File: config.mk
export PLATFORM = ihp-sg13g2
export DESIGN_NAME = fetch_queue_flat
export DESIGN_NICKNAME = d
export VERILOG_FILES = /design/src/rtl/fetch_queue_if.sv /design/src/rtl/fetch_queue.sv /design/src/flat_wrapper.sv
export SDC_FILE = /design/constraint.sdc
export NUM_CORES = 1
export LEC_CHECK = 0
export BUFFER_PORTS_ARGS = -buffer_cell sg13g2_buf_2
export CORE_MARGIN = 20
export CORE_UTILIZATION = 30
export DETAILED_ROUTE_END_ITERATION = 8
export PLACE_DENSITY = 0.44
export REMOVE_ABC_BUFFERS = 1
export SYNTH_ARGS = -nofsm -noshare
export SYNTH_HDL_FRONTEND = slang
export SYNTH_SLANG_ARGS = --single-unit
File: constraint.sdc
create_clock -name clk -period 3 [get_ports clk]
set_input_delay 0.15 -clock clk [delete_from_list [all_inputs] [get_ports clk]]
set_output_delay 0.15 -clock clk [all_outputs]
set_load 0.01 [all_outputs]
File: src/rtl/fetch_queue_if.sv
// Fetch-to-IF/ID bundle bus: fetch-side push handshake, IF/ID-side register inputs, control.
// master = fetch/control side, slave = fetch_queue.
interface fetch_queue_if #(
  parameter int DEPTH = 4
);
  localparam int CW = $clog2(DEPTH) + 1;

  logic          in_valid;
  logic          in_ready;
  logic [63:0]   pc_in;
  logic [63:0]   inst_in;
  logic [63:0]   recv_pc_in;
  logic [3:0]    pred_result_in;
  logic          flush;
  logic          stall;
  logic          out_valid;
  logic [63:0]   pc_if_id_in;
  logic [63:0]   inst_if_id_in;
  logic [63:0]   recv_pc_if_id_in;
  logic [3:0]    pred_result_if_id_in;
  logic [CW-1:0] count;

  modport master (
    output in_valid, pc_in, inst_in, recv_pc_in, pred_result_in, flush, stall,
    input  in_ready, out_valid, pc_if_id_in, inst_if_id_in, recv_pc_if_id_in,
           pred_result_if_id_in, count
  );

  modport slave (
    input  in_valid, pc_in, inst_in, recv_pc_in, pred_result_in, flush, stall,
    output in_ready, out_valid, pc_if_id_in, inst_if_id_in, recv_pc_if_id_in,
           pred_result_if_id_in, count
  );
endinterface

File: src/rtl/fetch_queue.sv
// Instruction fetch queue feeding the IF/ID register; head entry is read combinationally.
// Define FETCH_QUEUE_BYPASS_EN to forward an incoming bundle straight to IF/ID when empty.
module fetch_queue #(
  parameter int          DEPTH    = 4,
  parameter logic [15:0] NOP_INST = 16'h0000
) (
  input logic          clk,
  input logic          rst_n,
  fetch_queue_if.slave bus
);
  localparam int AW = $clog2(DEPTH);
  localparam int CW = AW + 1;

  typedef struct packed {
    logic [63:0] pc;
    logic [63:0] inst;
    logic [63:0] recv_pc;
    logic [3:0]  pred;
  } entry_t;

  entry_t        mem [DEPTH];
  logic [AW-1:0] wr_ptr;
  logic [AW-1:0] rd_ptr;
  logic [CW-1:0] cnt;

  logic   empty;
  logic   full;
  logic   bypass;
  logic   push;
  logic   pop;
  logic   wr_en;
  logic   rd_en;
  entry_t in_entry;
  entry_t out_entry;

  assign empty    = (cnt == '0);
  assign full     = (cnt == CW'(DEPTH));
  assign in_entry = {bus.pc_in, bus.inst_in, bus.recv_pc_in, bus.pred_result_in};

`ifdef FETCH_QUEUE_BYPASS_EN
  assign bypass = empty & bus.in_valid & ~bus.flush;
`else
  assign bypass = 1'b0;
`endif

  assign bus.in_ready  = ~full & ~bus.flush;
  assign bus.out_valid = ~empty | bypass;
  assign push          = bus.in_valid & bus.in_ready;
  assign pop           = bus.out_valid & ~bus.stall & ~bus.flush;
  // A bypassed bundle taken by IF/ID this cycle never touches storage.
  assign wr_en         = push & ~(bypass & ~bus.stall);
  assign rd_en         = pop & ~empty;

  always_comb begin
    out_entry = '{pc: '0, inst: {4{NOP_INST}}, recv_pc: '0, pred: '0};
    if (!empty) begin
      out_entry = mem[rd_ptr];
    end else if (bypass) begin
      out_entry = in_entry;
    end
  end

  assign bus.pc_if_id_in          = out_entry.pc;
  assign bus.inst_if_id_in        = out_entry.inst;
  assign bus.recv_pc_if_id_in     = out_entry.recv_pc;
  assign bus.pred_result_if_id_in = out_entry.pred;
  assign bus.count                = cnt;

  always_ff @(posedge clk or negedge rst_n) begin
    if (!rst_n) begin
      wr_ptr <= '0;
      rd_ptr <= '0;
      cnt    <= '0;
    end else if (bus.flush) begin
      wr_ptr <= '0;
      rd_ptr <= '0;
      cnt    <= '0;
    end else begin
      wr_ptr <= wr_ptr + AW'(wr_en);
      rd_ptr <= rd_ptr + AW'(rd_en);
      cnt    <= cnt + CW'(wr_en) - CW'(rd_en);
    end
  end

  always_ff @(posedge clk) begin
    if (wr_en) begin
      mem[wr_ptr] <= in_entry;
    end
  end
endmodule
File: src/flat_wrapper.sv
// flat-port wrapper written by rule: the top's interface ports become plain ports
module fetch_queue_flat 
#(
  parameter int          DEPTH    = 4,
  parameter logic [15:0] NOP_INST = 16'h0000
)
  (clk, rst_n, bus_in_valid, bus_pc_in, bus_inst_in, bus_recv_pc_in, bus_pred_result_in, bus_flush, bus_stall, bus_in_ready, bus_out_valid, bus_pc_if_id_in, bus_inst_if_id_in, bus_recv_pc_if_id_in, bus_pred_result_if_id_in, bus_count);
  fetch_queue_if #(.DEPTH(DEPTH)) bus_i ();
  input logic clk;
  input logic rst_n;
  input wire logic [$bits(bus_i.in_valid)-1:0] bus_in_valid;
  input wire logic [$bits(bus_i.pc_in)-1:0] bus_pc_in;
  input wire logic [$bits(bus_i.inst_in)-1:0] bus_inst_in;
  input wire logic [$bits(bus_i.recv_pc_in)-1:0] bus_recv_pc_in;
  input wire logic [$bits(bus_i.pred_result_in)-1:0] bus_pred_result_in;
  input wire logic [$bits(bus_i.flush)-1:0] bus_flush;
  input wire logic [$bits(bus_i.stall)-1:0] bus_stall;
  output wire logic [$bits(bus_i.in_ready)-1:0] bus_in_ready;
  output wire logic [$bits(bus_i.out_valid)-1:0] bus_out_valid;
  output wire logic [$bits(bus_i.pc_if_id_in)-1:0] bus_pc_if_id_in;
  output wire logic [$bits(bus_i.inst_if_id_in)-1:0] bus_inst_if_id_in;
  output wire logic [$bits(bus_i.recv_pc_if_id_in)-1:0] bus_recv_pc_if_id_in;
  output wire logic [$bits(bus_i.pred_result_if_id_in)-1:0] bus_pred_result_if_id_in;
  output wire logic [$bits(bus_i.count)-1:0] bus_count;
  assign bus_i.in_valid = bus_in_valid;
  assign bus_i.pc_in = bus_pc_in;
  assign bus_i.inst_in = bus_inst_in;
  assign bus_i.recv_pc_in = bus_recv_pc_in;
  assign bus_i.pred_result_in = bus_pred_result_in;
  assign bus_i.flush = bus_flush;
  assign bus_i.stall = bus_stall;
  assign bus_in_ready = bus_i.in_ready;
  assign bus_out_valid = bus_i.out_valid;
  assign bus_pc_if_id_in = bus_i.pc_if_id_in;
  assign bus_inst_if_id_in = bus_i.inst_if_id_in;
  assign bus_recv_pc_if_id_in = bus_i.recv_pc_if_id_in;
  assign bus_pred_result_if_id_in = bus_i.pred_result_if_id_in;
  assign bus_count = bus_i.count;
  fetch_queue #(.DEPTH(DEPTH), .NOP_INST(NOP_INST)) u_core (.clk(clk), .rst_n(rst_n), .bus(bus_i));
endmodule
==> results.yml, run 1 <==
sta:
  max_freq_mhz: 432
  tightestPinTransition_ns: 0.475
  skew_ns: 0.00624
  hold_viol_final: 0
  setup_violations: 0
  drv_fanout: 1
  finalMaxSlewViolations: 0
  slew_headroom_pct: 81.0
  fin_ws_ns: 0.685
  period_share_pct: 77.2
  worst_hold_slack_ns: 0.132
  min_period_ns: 2.32
  rsz0062_at_grt: "false"
clock_tree:
  cts_sinks: 791
  numCtsBuffers: 116
  cts_root_buf: "buf_16"
  htree_levels: 4
  clkSlewWorstSetupHoldPaths_ns: 0.03
  clk_latency_ns: 0.36
  postCtsSetupRepairBufs: 0
  clockBufferDepth: 3
  cts_tree: "done"
pwr:
  power.density_nw_per_um2: 394
  p_leak_nw: 8830
  ir_drop_mv: 5.78
  p_total_mw: 32.8
floorplanning:
  start_util_pct: 30.3
  io-pin-count: 402
  rows: 122
  chipWidth_um: 505
  die_h_um: 505
  dieArea_sq_um: 256000
  core_area_sq_um: 214000
  n_tap_cell: 0
worst_setup_path:
  cp-start-kind: "register"
  arrival_ns: 2.17
  r2r_slack_ns: 1.01
  crit_fanout: 8
  critical_path_class: "reg -> out"
  end_kind: "primary output"
  worst_ep_required_time_ns: 2.85
route:
  drtIter0Drc: 551
  wirelength_um: 138000
  wl_per_cell_um: 36.4
  drcViolationCount: 0
  vias: 20900
  firstDrtPassIters: 4
  drt-vias-per-instance: 5.52
  ant_nets: 0
logic_synthesis:
  synth.distinct_cells: 27
  synth_cells: 2182
  yosysWarnings: 1
  synth.yosys.seq_area_share_pct: 59.6
  synth.ff_latch_count: 791
  syn_avg_cell_area_sq_um: 29.8
  synthFlopType: "dfrbpq_1"
  netlist_area_sq_um: 65000
outcome:
  status: "finished with violations"
  violations: "max-fanout violations"
placed_design:
  dp_worst_setup_slack_ns: 0.910
  gp_congestion: 0.525
  dp_hpwl_um: 105000
  portBuffers: 401
worst_hold_path:
  hold_class: "in -> reg"
global_route:
  grt-ovfl-total: 0
  grt_pass1_vias: 24500
  grt_pass1_wl_um: 202000
  grt_antenna_before_repair: 0
  grt_max_degree: 17
  grt_usage_pct: 6.88
cells_and_area:
  antennaDiodeCount: 0
  area_growth_pct: 27.9
  layout-drive-gt1-share_pct: 15.4
  n_fill_cell: 12700
  nets: 3973
run:
  maxCapViolCount: 0
path summary, 6_finish.rpt:
path | from | to | cells past startpoint
setup / recovery | u_core.bus.count[0] | bus_recv_pc_if_id_in[13] | 8
hold / removal | bus_in_valid | u_core.bus.count[2] | 5
setup reg to reg | u_core.bus.count[2] | u_core.mem[3][149] | 7
hold reg to reg | u_core.mem[2][178] | u_core.mem[2][178] | 1
max in group asynchronous | rst_n | u_core.bus.count[1] | 2
min in group asynchronous | rst_n | u_core.bus.count[2] | 2
layout make-up:
| cell class | instances | area (sq um) | area share, % |
|---|---|---|---|
| inverters | 4 | 21.8 | 0.0262 |
| tie cells | 784 | 5690 | 6.84 |
| flip-flops and latches | 791 | 38800 | 46.6 |
| repair buffers | 855 | 8910 | 10.7 |
| clock inverters | 1 | 5.44 | 0.00655 |
| clock buffers | 129 | 5850 | 7.04 |
| multi-input cells | 1220 | 23900 | 28.8 |
worst max-delay path: stages (launching register included):
cell and delay, ns:
dfrbpq_1 0.17, buf_1 0.17, nor3_1 0.12, inv_1 0.30, buf_2 0.30, buf_1 0.29
buf_1 0.22, and2_1 0.13, buf_2 0.08
what timing repair did:
item,4_1_cts,5_1_grt
resized for setup,0,0
endpoints found under the hold margin,793,0
hold buffers,198,0
metrics by stage:
step                instance area, sq um  utilization [%]  cells  setup TNS [ns]
floorplan                          68400                -   2799        -4196.78
global placement                   74100             34.5   3456               0
detailed placement                 74100             34.5   3456               0
CTS                                83100             38.8   3784               0
global route                       83100             38.8   3784               0
finish                             83100             38.8   3784               0
state kept, by name, summed over array words and instances, names as in the netlist:
| name | count |
|---|---|
| u_core.mem | 784 |
| u_core.bus.count | 3 |
| u_core.rd_ptr | 2 |
| u_core.wr_ptr | 2 |
cells in the final DEF, fill, tap and decap left out:
cell type,netlist,routed
buf_1,35,207
mux4_1,196,196
o21ai_1,6,6
tiehi,1,784
buf_4,48,4
nand2b_1,3,3
or2_1,1,1
inv_1,4,5
nand3b_1,1,1
nand3_1,3,3
buf_16,0,129
nor3_1,5,5
dfrbpq_1,791,791
xnor2_1,1,1
buf_2,41,441
nor2_1,7,7
a21oi_1,5,5
dlygate4sd3_1,0,198
nor2b_1,2,2
buf_8,42,5
or4_1,1,1
nor4_2,2,2
and2_1,196,196
nand2b_2,1,1
or3_1,2,2
nand2_1,2,2
mux2_1,784,784
xor2_1,1,1
nand4_1,1,1
kinds of logic (layout without fill, tap and decap cells):
| logic type | count (synthesis) | after routing | share of synthesized area (%) |
|---|---|---|---|
| mux | 980 | 980 | 33.4 |
| compound gates | 11 | 11 | 0.154 |
| simple gates | 227 | 227 | 3.22 |
| buf+inv | 170 | 989 | 3.59 |
| flops | 791 | 791 | 59.6 |
| xor+xnor | 2 | 2 | 0.0447 |
| other cells | 1 | 784 | 0.0112 |
Yosys cell counts (3+ instances only):
master    count  area share [%]
buf_8        42             1.5
and2_1      196             2.7
mux4_1      196              11
dfrbpq_1    791              60
nand3_1       3           0.042
buf_2        41            0.57
o21ai_1       6           0.084
buf_1        35            0.39
mux2_1      784              22
nand2b_1      3           0.042
nor2_1        7           0.078
buf_4        48             1.1
inv_1         4           0.033
a21oi_1       5           0.070
nor3_1        5           0.070
routing by layer:
layer	routed length, um	share of wire [%]	vias to the layer above	global-route usage, %
Metal1	-	-	11300	-
Metal4	361	0.26	0	0
Metal5	0	0	-	0
Metal2	73700	53	9522	16.2
Metal3	63900	46	60	11.7
report_power, final:
part / switching [mW] / total, mW / internal (mW)
logic: 1.36 / 3.97 / 2.61
clock network: 3.28 / 9.52 / 6.23
registers: 1.03 / 19.3 / 18.3
total: 5.66 / 32.8 / 27.1
Note: power is estimated with default switching activity, not from simulation.
==> run 2, diff against run 1 <==
--- a/config.mk
+++ b/config.mk
@@ -5,6 +5,7 @@
 export SDC_FILE = /design/constraint.sdc
 export NUM_CORES = 1
 export LEC_CHECK = 0
+export ABC_AREA = 1
 export BUFFER_PORTS_ARGS = -buffer_cell sg13g2_buf_2
 export CORE_MARGIN = 20
 export CORE_UTILIZATION = 30
==> constraint.sdc (replaced) <==
create_clock -name clk -period 2.4 [get_ports clk]
set_input_delay 0.12 -clock clk [delete_from_list [all_inputs] [get_ports clk]]
set_output_delay 0.12 -clock clk [all_outputs]
set_load 0.01 [all_outputs]
==> run 2 against run 1 <==
  * The run still ends with max-fanout violations unresolved
  * Critical path depth up 1
  * Power up 56%
  * Cell area up 7.9%
==> results.yml, run 2 <==
route:
  wl_per_cell_um: 26.4
  drt-vias-per-instance: 5.23
  vias: 31700
  drtIter0Drc: 964
  firstDrtPassIters: 4
  drcViolationCount: 0
  wirelength_um: 160000
  route.metal4.wl_um: 714
  wl_metal3_um: 81500
  ant_nets: 0
  wl_metal2_um: 77700
run:
  maxCapViolCount: 0
sta:
  max_freq_mhz: 503
  min_period_ns: 1.99
  setup_violations: 0
  skew_ns: 0.00862
  finalSetupTns_ns: 0
  period_share_pct: 82.8
  rsz0062_at_grt: "false"
  hold_viol_final: 0
  tightestPinTransition_ns: 0.392
  finalMaxSlewViolations: 0
  drv_fanout: 1
  slew_headroom_pct: 84.4
logic_synthesis:
  netlist_area_sq_um: 74300
  ys_top_cells_by_area: "dfrbpq_1, o21ai_1, a21oi_1, buf_16, nand2_2"
  syn_avg_cell_area_sq_um: 17.2
  synth_cells: 4311
  synth.yosys.seq_area_share_pct: 52.1
  synthFlopType: "dfrbpq_1"
  synth.distinct_cells: 24
  synth_common_cells: "dfrbpq_1, o21ai_1, a21oi_1"
  yosysWarnings: 1
  synth_top_area_share_pct: 52.1
  synth.ff_latch_count: 791
  yosys.area.top_type: "dfrbpq_1"
  yosysMostFrequentCell: "dfrbpq_1"
global_route:
  grt_usage_pct: 6.98
  grt_antenna_before_repair: 0
  grt_pass1_vias: 33800
  grt_pass1_wl_um: 238000
  grt_max_degree: 17
  grt-ovfl-total: 0
clock_tree:
  cts_root_buf: "buf_16"
  cts_tree: "done"
  cts_sinks: 791
  clockBufferDepth: 3
  clk_latency_ns: 0.37
  clkSlewWorstSetupHoldPaths_ns: 0.03
  htree_levels: 4
  numCtsBuffers: 116
placed_design:
  dp_cells: 5728
  dp_hpwl_um: 124000
  gp_congestion: 0.513
  portBuffers: 401
cells_and_area:
  fin_cells: 6060
  area_growth_pct: 20.7
  layout-drive-gt1-share_pct: 18.6
  final_cell_mix: "dfrbpq_1, o21ai_1, tiehi, a21oi_1, nand2_2"
  regMostFlops: "u_core.mem"
  largest_reg_flops: 784
  n_fill_cell: 15700
  final_common_cell: "dfrbpq_1"
  nets: 6248
worst_hold_path:
  hold_path_startpoint: "u_core.mem[0][168]"
  hold_class: "reg -> reg"
worst_setup_path:
  crit_start: "u_core.bus.count[1]"
  cp.buffers_inverters: 6
  max_stage_delay_ns: 0.24
  cp-start-kind: "register"
  crit_fanout: 8
  timing.rr.start: "u_core.bus.count[1]"
  critical_path_class: "reg -> out"
  worst_ep_required_time_ns: 2.28
  end_kind: "primary output"
  crit_slowest_cell: "nor2_2"
  worstPathCellList: "inv_1 > nand2_1 > nor2_2 > buf_8 > buf_2 > buf_1 > buf_1 > a21oi_1 > buf_2"
  arrival_ns: 1.87
  critPathTopFamily: "buffers and inverters"
floorplanning:
  rows: 130
  n_tap_cell: 0
  start_util_pct: 30.4
  io-pin-count: 402
  core_area_sq_um: 244000
  chipWidth_um: 538
  die_h_um: 538
  dieArea_sq_um: 289000
pwr:
  power.density_nw_per_um2: 570
  ir_drop_mv: 14.0
  p_total_mw: 51.1
  p_leak_nw: 10200
outcome:
  status: "finished with violations"
  violations: "max-fanout violations"
-- run 2: cell count changes in the layout (fill, tap and decap cells not counted), moves of 195 or more --
cell | before | now
nand2_2 | 0 | 482
o21ai_1 | 6 | 788
inv_1 | 5 | 400
a21oi_1 | 5 | 591
mux2_1 | 784 | 0
nand3_1 | 3 | 202
buf_1 | 207 | 462
nand2b_1 | 3 | 393
and2_1 | 196 | 1
mux4_1 | 196 | 0
-- run 2: area by class of cell --
cell class / count / area (sq um) / area share [%]
repair buffers: 1168 / 11600 / 13.0
clock buffers: 129 / 5850 / 6.52
clock inverters: 1 / 5.44 / 0.00607
multi-input cells: 2783 / 25600 / 28.5
inverters: 403 / 2200 / 2.46
tie cells: 784 / 5690 / 6.34
flip-flops and latches: 791 / 38800 / 43.2
diodes: 1 / 5.44 / 0.00607
-- run 2: final timing paths --
path,slack [ns],cells past startpoint,endpoint
setup / recovery,0.41,9,bus_inst_if_id_in[62]
hold / removal,0.28,2,u_core.mem[0][168]
setup reg to reg,0.66,10,u_core.mem[0][9]
hold reg to reg,0.28,2,u_core.mem[0][168]
max in group asynchronous,1.94,2,u_core.wr_ptr[0]
min in group asynchronous,0.44,2,u_core.bus.count[2]
-- run 2: kinds of logic (layout without fill, tap and decap cells) --
kind of cell              Yosys count  after routing  synth area share, %
other                               1            785              0.00976
buffers and inverters             736           1701                 13.4
and+or+nand+nor                  1402           1402                 17.5
DFF                               791            791                 52.1
xor gates and xnor gates            2              2               0.0391
AOI/OAI and AO/OA                1379           1379                 16.8
-- run 2: through the flow --
stage | setup WS, ns | utilization (%) | cell area, sq um | hold slack, ns
floorplan | -9.23 | - | 72200 | 0.179
global placement | 0.471 | 33.0 | 80600 | 0.275
detailed placement | 0.480 | 33.0 | 80600 | 0.278
CTS | 0.138 | 36.7 | 89700 | 0.187
global route | 0.00398 | 36.7 | 89700 | 0.185
finish | 0.412 | 36.7 | 89700 | 0.282
-- run 2: metal layers --
layer | vias to the layer above | track usage (%) | share of wire (%)
Metal4 | 0 | 0 | 0.45
Metal5 | - | 0 | 0
Metal2 | 14200 | 14.7 | 49
Metal1 | 17400 | - | -
Metal3 | 118 | 13.3 | 51
-- run 2: worst register-to-register path, stage by stage (launching register included) --
cell,delay [ns]
dfrbpq_1,0.25
nor3_2,0.07
nor2_2,0.07
nand2_2,0.13
inv_4,0.05
nand3_1,0.33
buf_4,0.22
buf_1,0.09
buf_2,0.14
buf_1,0.16
o21ai_1,0.11
-- run 2: power by group --
group | switching [mW] | internal, mW
sequential | 2.22 | 25.9
combinational | 5.83 | 5.21
clock | 4.18 | 7.79
total | 12.2 | 38.9
-- run 2: what timing repair did --
item / 4_1_cts / 5_1_grt
setup buffers: 0 / 0
setup endpoints to repair: 5 / 1
hold buffers: 201 / 0
resized for setup: 1 / 1
cloned: 0 / 0
hold endpoints to repair: 797 / 0
==> run 3, diff against run 2 <==
--- a/config.mk
+++ b/config.mk
@@ -5,7 +5,7 @@
 export SDC_FILE = /design/constraint.sdc
 export NUM_CORES = 1
 export LEC_CHECK = 0
-export ABC_AREA = 1
+export ABC_AREA = 0
 export BUFFER_PORTS_ARGS = -buffer_cell sg13g2_buf_2
 export CORE_MARGIN = 20
 export CORE_UTILIZATION = 30
==> constraint.sdc (replaced) <==
create_clock -name clk -period 2 [get_ports clk]
set_input_delay 0.1 -clock clk [delete_from_list [all_inputs] [get_ports clk]]
set_output_delay 0.1 -clock clk [all_outputs]
set_load 0.01 [all_outputs]
==> run 3 against run 2 <==
  * The run still ends with max-fanout violations unresolved
  * Non-clock buffer count decreased by 293
  * First-iteration DRC count is 41% lower
  * Routed wire length is 14% lower
  * Hold slack got worse by 0.20 ns
  * Register-to-register slack lost 0.33 ns
  * Sequential share of layout area is 3.1 points higher
  * Largest cell class unchanged
  * Clock skew about the same
  * Cell area shrank 6.7%
  * Setup slack got worse by 0.16 ns
  * Die area is 12% lower
  * Sequential power up 3%
==> results.yml, run 3 (synthesized netlist as in run 1, its figures left out) <==
cells_and_area:
  nets: 3993
  antennaDiodeCount: 0
  final_cell_mix: "dfrbpq_1, mux2_1, tiehi, buf_2, dlygate4sd3_1"
  area_growth_pct: 28.7
  regMostFlops: "u_core.mem"
  layout-drive-gt1-share_pct: 17.2
  n_fill_cell: 12700
  largest_reg_flops: 784
  final_common_cell: "dfrbpq_1"
pwr:
  intPower_mw: 40.7
  combPwrFrac_pct: 12.2
  p_total_mw: 49.2
  clkPwrFrac_pct: 28.9
  p_seq_share_pct: 58.8
  power.density_nw_per_um2: 588
  switchingPower_mw: 8.48
  swShare_pct: 17.2
  p_leak_nw: 8790
  ir_drop_mv: 13.5
worst_hold_path:
  hold_class: "in -> reg"
global_route:
  grt-ovfl-total: 0
  grt_max_degree: 17
  grt-busiest-layer: "Metal2"
  grt_pass1_wl_um: 201000
  grt_usage_pct: 6.82
  grt_pass1_vias: 24600
  grt_use_metal3_pct: 11.5
  grtUsagemetal4_pct: 0.0177
  grt_antenna_before_repair: 1
  metal2_usage_pct: 16.2
route:
  drcViolationCount: 0
  vias: 20900
  wirelength_um: 137000
  ant_nets: 0
  firstDrtPassIters: 4
  wl_metal2_um: 73200
  route.metal4.wl_um: 550
  drt-vias-per-instance: 5.50
  wl_per_cell_um: 36.0
  drtIter0Drc: 570
  wl_metal3_um: 63000
clock_tree:
  clkSlewWorstSetupHoldPaths_ns: 0.03
  cts_tree: "done"
  cts_sinks: 791
  clk_latency_ns: 0.36
  clockBufferDepth: 3
  htree_levels: 4
  postCtsSetupRepairBufs: 0
  numCtsBuffers: 116
  cts_root_buf: "buf_16"
placed_design:
  portBuffers: 401
  gp_congestion: 0.525
  dp_hpwl_um: 105000
run:
  maxCapViolCount: 0
floorplanning:
  start_util_pct: 30.3
  dieArea_sq_um: 256000
  io-pin-count: 402
  die_h_um: 505
  rows: 122
  chipWidth_um: 505
  n_tap_cell: 0
  core_area_sq_um: 214000
worst_setup_path:
  critical_path_class: "reg -> out"
  arrival_ns: 1.64
  crit_fanout: 8
  end_kind: "primary output"
  worst_ep_required_time_ns: 1.90
  cp-start-kind: "register"
sta:
  tightestPinTransition_ns: 0.442
  min_period_ns: 1.74
  finalMaxSlewViolations: 0
  drv_fanout: 1
  setup_violations: 0
  period_share_pct: 87.2
  hold_viol_final: 0
  slew_headroom_pct: 82.4
  rsz0062_at_grt: "false"
  skew_ns: 0.00856
  finalSetupTns_ns: 0
  max_freq_mhz: 573
outcome:
  status: "finished with violations"
  violations: "max-fanout violations"
run 3: changes by cell type in the layout (fill, tap and decap cells not counted), moves of 305 or more:
cell,previous run,this run
inv_1,400,4
mux2_1,0,784
nand2_2,482,0
nand2b_1,393,3
buf_1,462,157
o21ai_1,788,6
a21oi_1,591,5
run 3: layer usage:
metal	vias to the layer above	share of wire, %
Metal1	11300	-
Metal2	9534	54
Metal3	58	46
Metal4	6	0.40
Metal5	-	0.020
run 3: power by group through the flow:
stage / registers, mW / logic (mW) / clock network, mW
2_1_floorplan: 28.6 / 5.83 / 0
3_3_place_gp: 29.0 / 5.76 / 0
3_5_place_dp: 29.2 / 5.83 / 0
4_1_cts: 29.0 / 6.16 / 14.5
5_1_grt: 29.3 / 6.62 / 15.1
6_report: 29.0 / 6.02 / 14.2
run 3: worst paths after layout:
check / slack, ns / end / start / cells past startpoint
worst min register to register: 0.31 / u_core.mem[2][111] / u_core.mem[2][111] / 1
worst min-delay path: 0.09 / u_core.wr_ptr[1] / bus_in_valid / 4
min in group asynchronous: 0.41 / u_core.bus.count[0] / rst_n / 2
worst max register to register: 0.33 / u_core.mem[1][132] / u_core.bus.count[2] / 7
max in group asynchronous: 1.56 / u_core.rd_ptr[1] / rst_n / 2
worst max-delay path: 0.26 / bus_pc_if_id_in[25] / u_core.rd_ptr[0] / 5
run 3: repair_timing:
action | CTS | global route
endpoints found under the setup margin | 36 | 69
hold buffers | 199 | 0
gates resized for setup | 3 | 1
endpoints found under the hold margin | 798 | 0
run 3: metrics by stage:
| stage | hold slack, ns | std cells | setup slack (ns) | area, sq um | utilization [%] |
|---|---|---|---|---|---|
| after floorplan | 0.153 | 2799 | -8.56 | 68400 | - |
| after CTS | 0.00946 | 3804 | 0.0350 | 83700 | 39.0 |
| after global placement | 0.308 | 3475 | 0.364 | 74600 | 34.8 |
| after detailed placement | 0.309 | 3475 | 0.328 | 74600 | 34.8 |
| final | 0.0852 | 3804 | 0.256 | 83700 | 39.0 |
| after global routing | 0.0383 | 3804 | 0.0117 | 83700 | 39.0 |
run 3: final cells by class:
type	instances	area [sq um]	share of cell area, %
sequential	791	38800	46.3
multi-input combinational	1220	23900	28.6
timing repair buffer	875	9450	11.3
clock buffer	129	5850	6.99
tie	784	5690	6.80
inverter	4	23.6	0.0282
clock inverter	1	5.44	0.00650
run 3: worst max-delay path, cell delays in order, from the launching register on:
cell and delay (ns):
dfrbpq_2 0.27, buf_1 0.23, buf_2 0.28, mux4_1 0.32, and2_1 0.10, buf_2 0.08
